`src/rtl/entrada_operandos.sv`:
```
// entrada_operandos: operand-entry sequencer feeding the calculator ALU
// Ports:
//   clk, rst          - clock, synchronous active-high reset
//   chaves[3:0]       - raw switches, captured on each confirm
//   botao_confirma    - raw bouncing confirm button (synchronized + debounced)
//   botao_limpa       - raw clear button (synchronized only)
//   num1, num2        - registered operands to ALU
//   operacao          - registered ALU operation (00 none, 01 add, 10 sub, 11 mult)
//   resultado_valido  - high while the ALU result is displayed
//   estado            - current FSM state for status LEDs
module entrada_operandos #(
    parameter int DEBOUNCE_CICLOS = 50000
) (
    input  logic       clk,
    input  logic       rst,
    input  logic [3:0] chaves,
    input  logic       botao_confirma,
    input  logic       botao_limpa,
    output logic [3:0] num1,
    output logic [3:0] num2,
    output logic [1:0] operacao,
    output logic       resultado_valido,
    output logic [1:0] estado
);
    localparam int CW = $clog2(DEBOUNCE_CICLOS) + 1;
    typedef enum logic [1:0] {LE_NUM1 = 2'b00, LE_NUM2 = 2'b01, LE_OP = 2'b10, EXIBE = 2'b11} estado_t;
    estado_t st;
    logic conf_s1, conf_s2, limpa_s1, limpa_s2, estavel, estavel_q;
    logic [CW-1:0] cont;
    logic pulso;
    // one-cycle pulse on the debounced rising edge only
    assign pulso = estavel & ~estavel_q;
    assign estado = st;
    always_ff @(posedge clk) begin
        if (rst) begin
            conf_s1   <= 1'b0;
            conf_s2   <= 1'b0;
            limpa_s1  <= 1'b0;
            limpa_s2  <= 1'b0;
            estavel   <= 1'b0;
            estavel_q <= 1'b0;
            cont      <= '0;
        end else begin
            conf_s1   <= botao_confirma;
            conf_s2   <= conf_s1;
            limpa_s1  <= botao_limpa;
            limpa_s2  <= limpa_s1;
            estavel_q <= estavel;
            // stable value flips only after DEBOUNCE_CICLOS consecutive differing samples
            if (conf_s2 == estavel)
                cont <= '0;
            else if (cont == CW'(DEBOUNCE_CICLOS - 1)) begin
                estavel <= conf_s2;
                cont    <= '0;
            end else
                cont <= cont + CW'(1);
        end
    end
    // clear has priority over a simultaneous confirm pulse
    always_ff @(posedge clk) begin
        if (rst || limpa_s2) begin
            st               <= LE_NUM1;
            num1             <= '0;
            num2             <= '0;
            operacao         <= '0;
            resultado_valido <= 1'b0;
        end else if (pulso) begin
            unique case (st)
                LE_NUM1: begin
                    num1 <= chaves;
                    st   <= LE_NUM2;
                end
                LE_NUM2: begin
                    num2 <= chaves;
                    st   <= LE_OP;
                end
                LE_OP: begin
                    operacao         <= chaves[1:0];
                    resultado_valido <= 1'b1;
                    st               <= EXIBE;
                end
                EXIBE: begin
                    num1             <= '0;
                    num2             <= '0;
                    operacao         <= '0;
                    resultado_valido <= 1'b0;
                    st               <= LE_NUM1;
                end
            endcase
        end
    end
endmodule
```
`config.mk`:
```
export PLATFORM = ihp-sg13g2
export DESIGN_NAME = entrada_operandos
export DESIGN_NICKNAME = d
export VERILOG_FILES = /design/src/rtl/entrada_operandos.sv
export SDC_FILE = /design/constraint.sdc
export NUM_CORES = 1
export LEC_CHECK = 0
export BUFFER_PORTS_ARGS = -buffer_cell sg13g2_buf_2
export CAP_MARGIN = 20
export CELL_PAD_IN_SITES_DETAIL_PLACEMENT = 1
export CELL_PAD_IN_SITES_GLOBAL_PLACEMENT = 1
export CORE_MARGIN = 20
export CORE_UTILIZATION = 50
export DETAILED_ROUTE_END_ITERATION = 8
export GPL_TIMING_DRIVEN = 0
export PLACE_DENSITY_LB_ADDON = 0.2
export SLEW_MARGIN = 25
export SYNTH_ARGS = -nofsm -noshare
export SYNTH_HDL_FRONTEND = slang
export SYNTH_SLANG_ARGS = --single-unit
```
`constraint.sdc`:
```
create_clock -name clk -period 1.95 [get_ports clk]
set_input_delay 0.195 -clock clk [delete_from_list [all_inputs] [get_ports clk]]
set_output_delay 0.195 -clock clk [all_outputs]
set_load 0.005 [all_outputs]
```
==> impl_metrics.env, run 1 <==
export IMPL_status="complete, no violations"
export IMPL_ant_nets=0
export IMPL_period_minus_slack_ns=1.39
export IMPL_num_vias=1295
export IMPL_required_ns=2.05
export IMPL_die_h_um=119
export IMPL_portBuffers=20
export IMPL_die_w_um=119
export IMPL_insertion_delay_ns=0.23
export IMPL_drv_fanout=0
export IMPL_io_pins=21
export IMPL_start_util_pct=52.4
export IMPL_final_cells=239
export IMPL_critical_path_class="register to register"
export IMPL_dpl_instance_area_sq_um=3580
export IMPL_routedWlPerCell_um=22.5
export IMPL_p_leak_nw=125
export IMPL_fmax_ghz=0.717
export IMPL_crit_buf_inv=4
export IMPL_rows=20
export IMPL_final_core_util_pct=63.0
export IMPL_synthCells=165
export IMPL_die_area_sq_um=14100
export IMPL_num_antenna_cells=0
export IMPL_drv_slew=0
export IMPL_antenna_found_initial=0
export IMPL_fin_ws_ns=0.556
export IMPL_maxCapViolCount=0
export IMPL_nWellTaps=0
export IMPL_grt_max_degree=9
export IMPL_report_final_hold_viol_count=0
export IMPL_crit_path_frequent_cell="buf_1"
export IMPL_min_period_over_period_pct=71.5
export IMPL_grtUsagemetal3_pct=7.85
export IMPL_rsz0062_at_grt="no"
export IMPL_grtUsagemetal4_pct=0.443
export IMPL_synth_top_area_share_pct=56.9
export IMPL_stdcell_area_sq_um=3730
export IMPL_gp_congestion=0.476
export IMPL_grt_ovfl_total=0
export IMPL_place_inst=226
export IMPL_grt_pass1_vias=1379
export IMPL_dr_pass1_iters=4
export IMPL_slew_limit_headroom_pct=89.9
export IMPL_wl_um=5390
export IMPL_htreeDepth=3
export IMPL_ctsHoldBuffers=0
export IMPL_synthToLayoutAreaGrowth_pct=20.4
export IMPL_vdd_drop_max_uv=2130
export IMPL_yosysMostFrequentCell="dfrbpq_1"
export IMPL_cts_setup_buffers=0
export IMPL_path_max_fanout=8
export IMPL_cp_top_family="buffers and inverters"
export IMPL_top_usage_layer="Metal2"
export IMPL_cts_buffers=9
export IMPL_cts_tree="done"
export IMPL_hold_ws_ns=0.125
export IMPL_ys_ff_latch=36
export IMPL_hp_class="input port to register"
export IMPL_pre_cts_ws_ns=0.546
export IMPL_place_hpwl_um=4130
export IMPL_cts_resized_gates=0
export IMPL_ys_flop_type="dfrbpq_1"
export IMPL_critPathMaxStageDelay_ns=0.23
export IMPL_tightest_slew_ns=0.254
export IMPL_synthTopCellsByCount="36 x dfrbpq_1, 21 x nor2_1, 15 x nor2b_1"
export IMPL_drt_vias_per_instance=5.42
export IMPL_cts_sinks=36
export IMPL_cts_root_buffer="buf_4"
export IMPL_drt_iter0_markers=56
export IMPL_synth_area_leaders="dfrbpq_1 57%, xnor2_1 5.6%, nor2_1 4.9%"
export IMPL_core_area_sq_um=5910
export IMPL_path_cells="nand4_1 -> buf_4 -> buf_1 -> nor4_2 -> a21o_2 -> buf_8 -> buf_1 -> nor2_1"
export IMPL_drive_gt1_share_pct=15.1
export IMPL_p_per_area_nw_per_um2=371
export IMPL_syn_mean_instance_area_sq_um=18.8
export IMPL_fin_tns_setup_ns=0
export IMPL_power_total_mw=1.38
export IMPL_cp_slowest_cell="dfrbpq_1"
export IMPL_setup_viol=0
export IMPL_grt_first_pass_wirelength_um=8760
export IMPL_nFillCells=402
export IMPL_ys_seq_area_share_pct=56.9
export IMPL_startpoint_type="register"
export IMPL_yosys_cell_types_count=31
export IMPL_drc_errors=0
export IMPL_path_clk_slew_ns=0.04
export IMPL_nets=245
export IMPL_finClkSkew_ns=0.00855
export IMPL_cts_max_path_buffers=2
export IMPL_yosys_warnings=1
export IMPL_syn_area_sq_um=3100
export IMPL_worstPathArrival_ns=1.50
export IMPL_metal2_usage_pct=16.4
export IMPL_end_kind="register"
export IMPL_grtUsageTotal_pct=5.87
export IMPL_yosysTopAreaCell="dfrbpq_1"
[cell usage in the layout (no fill, tap or decap), types with 3 or more instances in the layout]
cell and instances:
a21oi_1 9, a22oi_1 4, buf_1 8, buf_2 21, buf_4 10, dfrbpq_1 36, inv_1 8, mux2_1 5
nand2_1 11, nand3_1 6, nand4_1 7, nor2_1 21, nor2b_1 15, nor3_1 3, or2_1 5, tiehi 36
xnor2_1 12, xor2_1 5
[worst paths after layout]
check | startpoint | end | slack (ns) | depth (start not counted)
worst min register to register | limpa_s1 | limpa_s2 | 0.26 | 1
worst min-delay path | botao_confirma | conf_s1 | 0.13 | 2
worst max register to register | cont[1] | cont[4] | 0.56 | 8
worst max-delay path | cont[1] | cont[4] | 0.56 | 8
[area by class of cell]
| class | count | area (sq um) | share of cell area (%) |
|---|---|---|---|
| buffer | 5 | 61.7 | 1.65 |
| timing repair buffer | 26 | 225 | 6.03 |
| clock inverter | 4 | 21.8 | 0.584 |
| inverter | 4 | 21.8 | 0.584 |
| clock buffer | 9 | 131 | 3.50 |
| tie | 36 | 261 | 7.01 |
| multi-input combinational | 119 | 1240 | 33.3 |
| sequential | 36 | 1760 | 47.3 |
[where the power goes]
group | total (mW) | switching, mW | internal (mW)
Sequential | 1.00 | 0.00122 | 1.00
Combinational | 0.0297 | 0.0193 | 0.0104
Clock | 0.350 | 0.175 | 0.175
Total | 1.38 | 0.196 | 1.19
[layer usage]
layer   part of all wire [%]  wire [um]  vias to the layer above
Metal1                     -          -                      700
Metal2                    59       3160                      568
Metal3                    38       2020                       27
Metal4                   3.9        208                        0
Metal5                     0          0                        -
[sequential cells by signal, summed over array words and instances (netlist names)]
name and cells:
conf_s1 1, conf_s2 1, cont 17, estado 2, estavel 1, estavel_q 1, limpa_s1 1, limpa_s2 1
num1 4, num2 4, operacao 2, resultado_valido 1
[kinds of logic (layout without fill, tap and decap cells)]
logic type / count (synthesis) / in the layout / synth area share (%)
flops: 36 / 36 / 56.9
buf+inv: 9 / 48 / 2.69
other cells: 1 / 36 / 0.234
simple gates: 80 / 80 / 23.6
mux: 5 / 5 / 2.93
xor+xnor: 17 / 17 / 7.97
compound gates: 17 / 17 / 5.62
No activity file was read; power rests on OpenSTA's default activity.
==> run 2: changes to the inputs <==
- ABC_AREA: default -> 1
- CORE_UTILIZATION: 50 -> 45
- clock period: 1.95 -> 1.3 ns (I/O delays scaled with it)
==> impl_metrics.env, run 2 <==
export IMPL_status="complete, but fails checks"
export IMPL_failed_checks="negative setup slack"
export IMPL_end_kind="register"
export IMPL_crit_buf_inv=3
export IMPL_tightest_slew_ns=0.208
export IMPL_ys_ff_latch=36
export IMPL_drive_gt1_share_pct=19.1
export IMPL_insertion_delay_ns=0.23
export IMPL_required_ns=1.40
export IMPL_final_cell_mix="36 x tiehi, 33 x dfrbpq_1, 29 x inv_1"
export IMPL_rsz0062_at_grt="yes"
export IMPL_syn_area_sq_um=2910
export IMPL_critical_path_class="register to register"
export IMPL_grt_max_degree=9
export IMPL_start_util_pct=48.0
export IMPL_min_period_over_period_pct=104
export IMPL_yosys_warnings=1
export IMPL_switchingPower_mw=0.291
export IMPL_die_area_sq_um=14500
export IMPL_drc_errors=0
export IMPL_grt_ovfl_total=0
export IMPL_yosys_cell_types_count=20
export IMPL_critPathMaxStageDelay_ns=0.22
export IMPL_nWellTaps=0
export IMPL_gp_congestion=0.487
export IMPL_switching_share_pct=13.9
export IMPL_finClkSkew_ns=0.00681
export IMPL_path_max_fanout=3
export IMPL_setup_viol=5
export IMPL_die_h_um=120
export IMPL_syn_mean_instance_area_sq_um=16.8
export IMPL_maxCapViolCount=0
export IMPL_yosysTopAreaCell="dfrbpq_1"
export IMPL_wl_um=5560
export IMPL_synth_compound_area_share_pct=7.17
export IMPL_ant_nets=0
export IMPL_combPwrFrac_pct=2.2
export IMPL_synth_top_area_share_pct=60.6
export IMPL_ctsHoldBuffers=0
export IMPL_synth_area_leaders="dfrbpq_1 61%, nor2_1 6.7%, nor3_1 5.3%"
export IMPL_cts_root_buffer="buf_4"
export IMPL_yosysMostFrequentCell="dfrbpq_1"
export IMPL_slew_limit_headroom_pct=91.7
export IMPL_cts_sinks=36
export IMPL_vdd_drop_max_uv=3020
export IMPL_path_clk_slew_ns=0.04
export IMPL_path_cells="inv_8 -> nor3_2 -> nand4_1 -> buf_1 -> buf_2 -> nor3_2 -> nand2_2 -> nor4_2 -> nor2_1 -> nor3_1"
export IMPL_report_final_hold_viol_count=0
export IMPL_stdcell_area_sq_um=3750
export IMPL_antenna_found_initial=0
export IMPL_reg_largest_list="cont (17), num1 (4), num2 (4)"
export IMPL_fmax_ghz=0.739
export IMPL_routedWlPerCell_um=20.8
export IMPL_drt_iter0_markers=48
export IMPL_drv_fanout=0
export IMPL_portBuffers=20
export IMPL_nets=270
export IMPL_synthToLayoutAreaGrowth_pct=29.0
export IMPL_die_w_um=120
export IMPL_grtUsageTotal_pct=5.76
export IMPL_p_leak_nw=128
export IMPL_worstPathArrival_ns=1.45
export IMPL_drt_vias_per_instance=5.05
export IMPL_cp_top_family="simple AND/OR/NAND/NOR gates"
export IMPL_fin_ws_ns=-0.0529
export IMPL_final_common_cell="tiehi"
export IMPL_startpoint_type="register"
export IMPL_htreeDepth=3
export IMPL_dpl_instance_area_sq_um=3360
export IMPL_num_antenna_cells=0
export IMPL_top_register="cont"
export IMPL_crit_path_frequent_cell="nor3_2"
export IMPL_cts_buffers=9
export IMPL_core_area_sq_um=6060
export IMPL_num_vias=1348
export IMPL_synth_simple_gate_area_share_pct=25.1
export IMPL_place_hpwl_um=4030
export IMPL_p_int_mw=1.81
export IMPL_io_pins=21
export IMPL_grt_pass1_vias=1454
export IMPL_cts_tree="done"
export IMPL_cp_slowest_cell="dfrbpq_2"
export IMPL_synthTopCellsByCount="36 x dfrbpq_1, 27 x nor2_1, 25 x inv_1"
export IMPL_grt_first_pass_wirelength_um=8950
export IMPL_ys_flop_type="dfrbpq_1"
export IMPL_synth_xor_area_share_pct=0.998
export IMPL_rows=20
export IMPL_hold_ws_ns=0.0591
export IMPL_synthMuxAreaShare_pct=0
export IMPL_hp_class="input port to register"
export IMPL_seqPwrFrac_pct=71.7
export IMPL_largest_register_ffs=17
export IMPL_p_per_area_nw_per_um2=559
export IMPL_dr_pass1_iters=4
export IMPL_power_clock_fraction_pct=26.1
export IMPL_synthCells=173
export IMPL_cts_max_path_buffers=2
export IMPL_synth_comb_area_leader="simple AND/OR/NAND/NOR gates"
export IMPL_drv_slew=0
export IMPL_period_minus_slack_ns=1.35
export IMPL_ys_seq_area_share_pct=60.6
-- run 2: cell count changes after synthesis, sizes merged, moves of 4 or more --
cell	delta
o21ai	+10
nor2	+6
nand2	+4
inv	+22
nor2b	-8
nand4	-5
nor3	+18
xor2	-5
mux2	-5
xnor2	-10
a22oi	-4
or2	-5
-- run 2: cells by family after synthesis --
kind of cell,count (synthesis)
buf+inv,28
flops,36
compound gates,23
other cells,1
xor+xnor,2
simple gates,83
-- run 2: worst reg2reg max path, stage delays in order (launching register included) --
cell      delay [ns]
dfrbpq_2        0.22
inv_8           0.03
nor3_2          0.11
nand4_1         0.15
buf_1           0.12
buf_2           0.09
nor3_2          0.13
nand2_2         0.10
nor4_2          0.15
nor2_1          0.06
nor3_1          0.08
-- run 2: power by group through the flow --
stage | combinational [mW] | clock [mW] | sequential, mW
global placement | 0.0387 | 0 | 1.52
finish | 0.0452 | 0.548 | 1.50
floorplan | 0.0272 | 0 | 1.52
detailed placement | 0.0420 | 0 | 1.52
CTS | 0.0430 | 0.567 | 1.50
global route | 0.0526 | 0.613 | 1.50
-- run 2: per-layer routing --
metal | wire length, um | track usage [%] | vias to the layer above
Metal3 | 2070 | 8.09 | 23
Metal4 | 94 | 0 | 2
Metal2 | 3390 | 16.0 | 584
Metal1 | - | - | 739
Metal5 | 7 | 0 | -
-- run 2: path summary, 6_finish.rpt --
check,startpoint,endpoint,slack [ns],cells after the start
setup / recovery,cont[2],cont[13],-0.05,10
hold / removal,botao_confirma,conf_s1,0.06,2
setup reg to reg,cont[2],cont[13],-0.05,10
hold reg to reg,conf_s1,conf_s2,0.27,1
-- run 2: per-stage QoR --
stage               setup slack, ns  cells  setup TNS (ns)  util (%)  power, mW
floorplan                   -0.0164    208         -0.0164         -       1.55
global placement             -0.212    228          -0.905      55.2       1.56
detailed placement           -0.315    230           -1.57      55.4       1.56
CTS                         -0.0666    260          -0.113      60.7       2.11
global route                 -0.150    267           -1.30      61.9       2.17
finish                      -0.0529    267          -0.140      61.9       2.10
-- run 2: what timing repair did --
action                                  in CTS  in global routing
pin swaps                                    6                 10
hold endpoints to repair                     0                  0
gates resized for setup                      6                  5
endpoints found under the setup margin      15                 15
setup buffers                               14                  7
-- run 2: cell type report --
| type | count | area (sq um) |
|---|---|---|
| inverter | 26 | 154 |
| tie | 36 | 261 |
| buffer | 2 | 14.5 |
| multi-input combinational | 108 | 1010 |
| sequential | 36 | 1770 |
| fill | 432 | 2310 |
| clock inverter | 4 | 21.8 |
| timing repair buffer | 43 | 368 |
| clock buffer | 12 | 152 |
==> run 3: changes to the inputs <==
- SKIP_CTS_REPAIR_TIMING: default -> 1
==> impl_metrics.env, run 3 (synthesis gave the netlist of run 2 again) <==
export IMPL_status="complete, but fails checks"
export IMPL_failed_checks="negative setup slack"
export IMPL_cts_sinks=36
export IMPL_grt_first_pass_wirelength_um=8450
export IMPL_worstHoldPathCells=2
export IMPL_final_common_cell="tiehi"
export IMPL_largest_register_ffs=17
export IMPL_die_h_um=120
export IMPL_crit_path_frequent_cell="nor3_2"
export IMPL_drv_slew=0
export IMPL_reg2regPathDepth=10
export IMPL_place_inst=230
export IMPL_min_period_over_period_pct=120
export IMPL_wl_um=5480
export IMPL_nWellTaps=0
export IMPL_drt_vias_per_instance=5.09
export IMPL_cp_slowest_cell="nand4_1"
export IMPL_rows=20
export IMPL_end_kind="register"
export IMPL_seqPwrFrac_pct=71.7
export IMPL_routedWlPerCell_um=20.8
export IMPL_multi_input_area_sq_um=1010
export IMPL_final_cells=264
export IMPL_switching_share_pct=13.9
export IMPL_report_final_hold_viol_count=0
export IMPL_dr_pass1_iters=4
export IMPL_grt_max_degree=9
export IMPL_portBuffers=20
export IMPL_io_pins=21
export IMPL_p_leak_nw=129
export IMPL_num_vias=1345
export IMPL_die_w_um=120
export IMPL_critPathMaxStageDelay_ns=0.26
export IMPL_drt_iter0_markers=56
export IMPL_cts_buffers=9
export IMPL_path_clk_slew_ns=0.04
export IMPL_pre_cts_ws_ns=-0.315
export IMPL_vdd_drop_max_uv=3640
export IMPL_fmax_ghz=0.642
export IMPL_combPwrFrac_pct=2.2
export IMPL_hold_ws_ns=0.0578
export IMPL_finClkSkew_ns=0.00600
export IMPL_final_cell_mix="36 x tiehi, 33 x dfrbpq_1, 29 x inv_1"
export IMPL_drv_fanout=0
export IMPL_htreeDepth=3
export IMPL_period_minus_slack_ns=1.56
export IMPL_antenna_found_initial=0
export IMPL_num_antenna_cells=0
export IMPL_die_area_sq_um=14500
export IMPL_worstPathArrival_ns=1.67
export IMPL_insertion_delay_ns=0.23
export IMPL_power_clock_fraction_pct=26.1
export IMPL_crit_buf_inv=1
export IMPL_grt_pass1_vias=1388
export IMPL_ant_nets=0
export IMPL_grt_ovfl_total=0
export IMPL_top_register="cont"
export IMPL_cts_root_buffer="buf_4"
export IMPL_hp_class="input port to register"
export IMPL_nFillCells=428
export IMPL_setup_viol=7
export IMPL_grtUsageTotal_pct=5.47
export IMPL_p_int_mw=1.81
export IMPL_p_per_area_nw_per_um2=561
export IMPL_place_hpwl_um=4030
export IMPL_critical_path_class="register to register"
export IMPL_tightest_slew_ns=0.228
export IMPL_cts_max_path_buffers=2
export IMPL_drc_errors=0
export IMPL_cts_tree="done"
export IMPL_core_area_sq_um=6060
export IMPL_startpoint_type="register"
export IMPL_switchingPower_mw=0.291
export IMPL_start_util_pct=48.0
export IMPL_reg_largest_list="cont (17), num1 (4), num2 (4)"
export IMPL_rsz0062_at_grt="yes"
export IMPL_seq_area_sq_um=1770
export IMPL_gp_congestion=0.487
export IMPL_required_ns=1.41
export IMPL_cp_depth=10
export IMPL_path_cells="nand2_2 -> nor3_2 -> nand4_1 -> nor3_2 -> nand3_1 -> nor3_2 -> buf_8 -> nand3_1 -> nand2_1 -> nor2b_2"
export IMPL_cp_top_family="simple AND/OR/NAND/NOR gates"
export IMPL_maxCapViolCount=0
export IMPL_path_max_fanout=5
export IMPL_slew_limit_headroom_pct=90.9
export IMPL_synthToLayoutAreaGrowth_pct=28.4
export IMPL_nets=267
export IMPL_drive_gt1_share_pct=20.1
export IMPL_fin_ws_ns=-0.258
## run 3: cell types whose count changed in the layout (fill, tap and decap cells not counted)
cell	change
nor3_1	+1
nand2_2	+3
buf_1	-3
nand2_1	-3
nor3_2	-1
## run 3: cell type report
class                           instances  area share [%]
Tie cell                               36            7.00
Buffer                                  2           0.389
Clock buffer                           12            4.08
Inverter                               26            4.13
Sequential cell                        36            47.4
Multi-Input combinational cell        108            27.2
Clock inverter                          4           0.583
Timing Repair Buffer                   40            9.28
## run 3: per-stage QoR
stage	utilization, %	total power, mW	cell area [sq um]	TNS [ns]
finish	61.6	2.10	3730	-1.37
global route	61.6	2.17	3730	-2.65
CTS	58.3	2.11	3530	-1.83
detailed placement	55.4	1.56	3360	-1.57
global placement	55.2	1.56	3350	-0.905
floorplan	-	1.55	3160	-0.0164
## run 3: worst reg2reg max path: cells and delay by family, from the launching register on
kind / cells / stage delay (ns)
simple gates: 9 / 1.14
buf+inv: 1 / 0.11
flops: 1 / 0.20
## run 3: power groups by stage
stage	clock network [mW]	logic [mW]	registers [mW]
final	0.547	0.0459	1.50
after global routing	0.618	0.0531	1.50
after CTS	0.567	0.0422	1.50
after detailed placement	0	0.0420	1.52
after global placement	0	0.0387	1.52
after floorplan	0	0.0272	1.52
## run 3: final timing paths
| path | startpoint | end | slack [ns] |
|---|---|---|---|
| hold reg to reg | conf_s1 | conf_s2 | 0.27 |
| setup / recovery | cont[0] | cont[16] | -0.26 |
| setup reg to reg | cont[0] | cont[16] | -0.26 |
| hold / removal | botao_confirma | conf_s1 | 0.06 |
## run 3: routing by layer
layer / routed length [um] / track usage, %
Metal2: 3260 / 15.1
Metal3: 2100 / 7.76
Metal4: 119 / 0
Metal5: 0 / 0
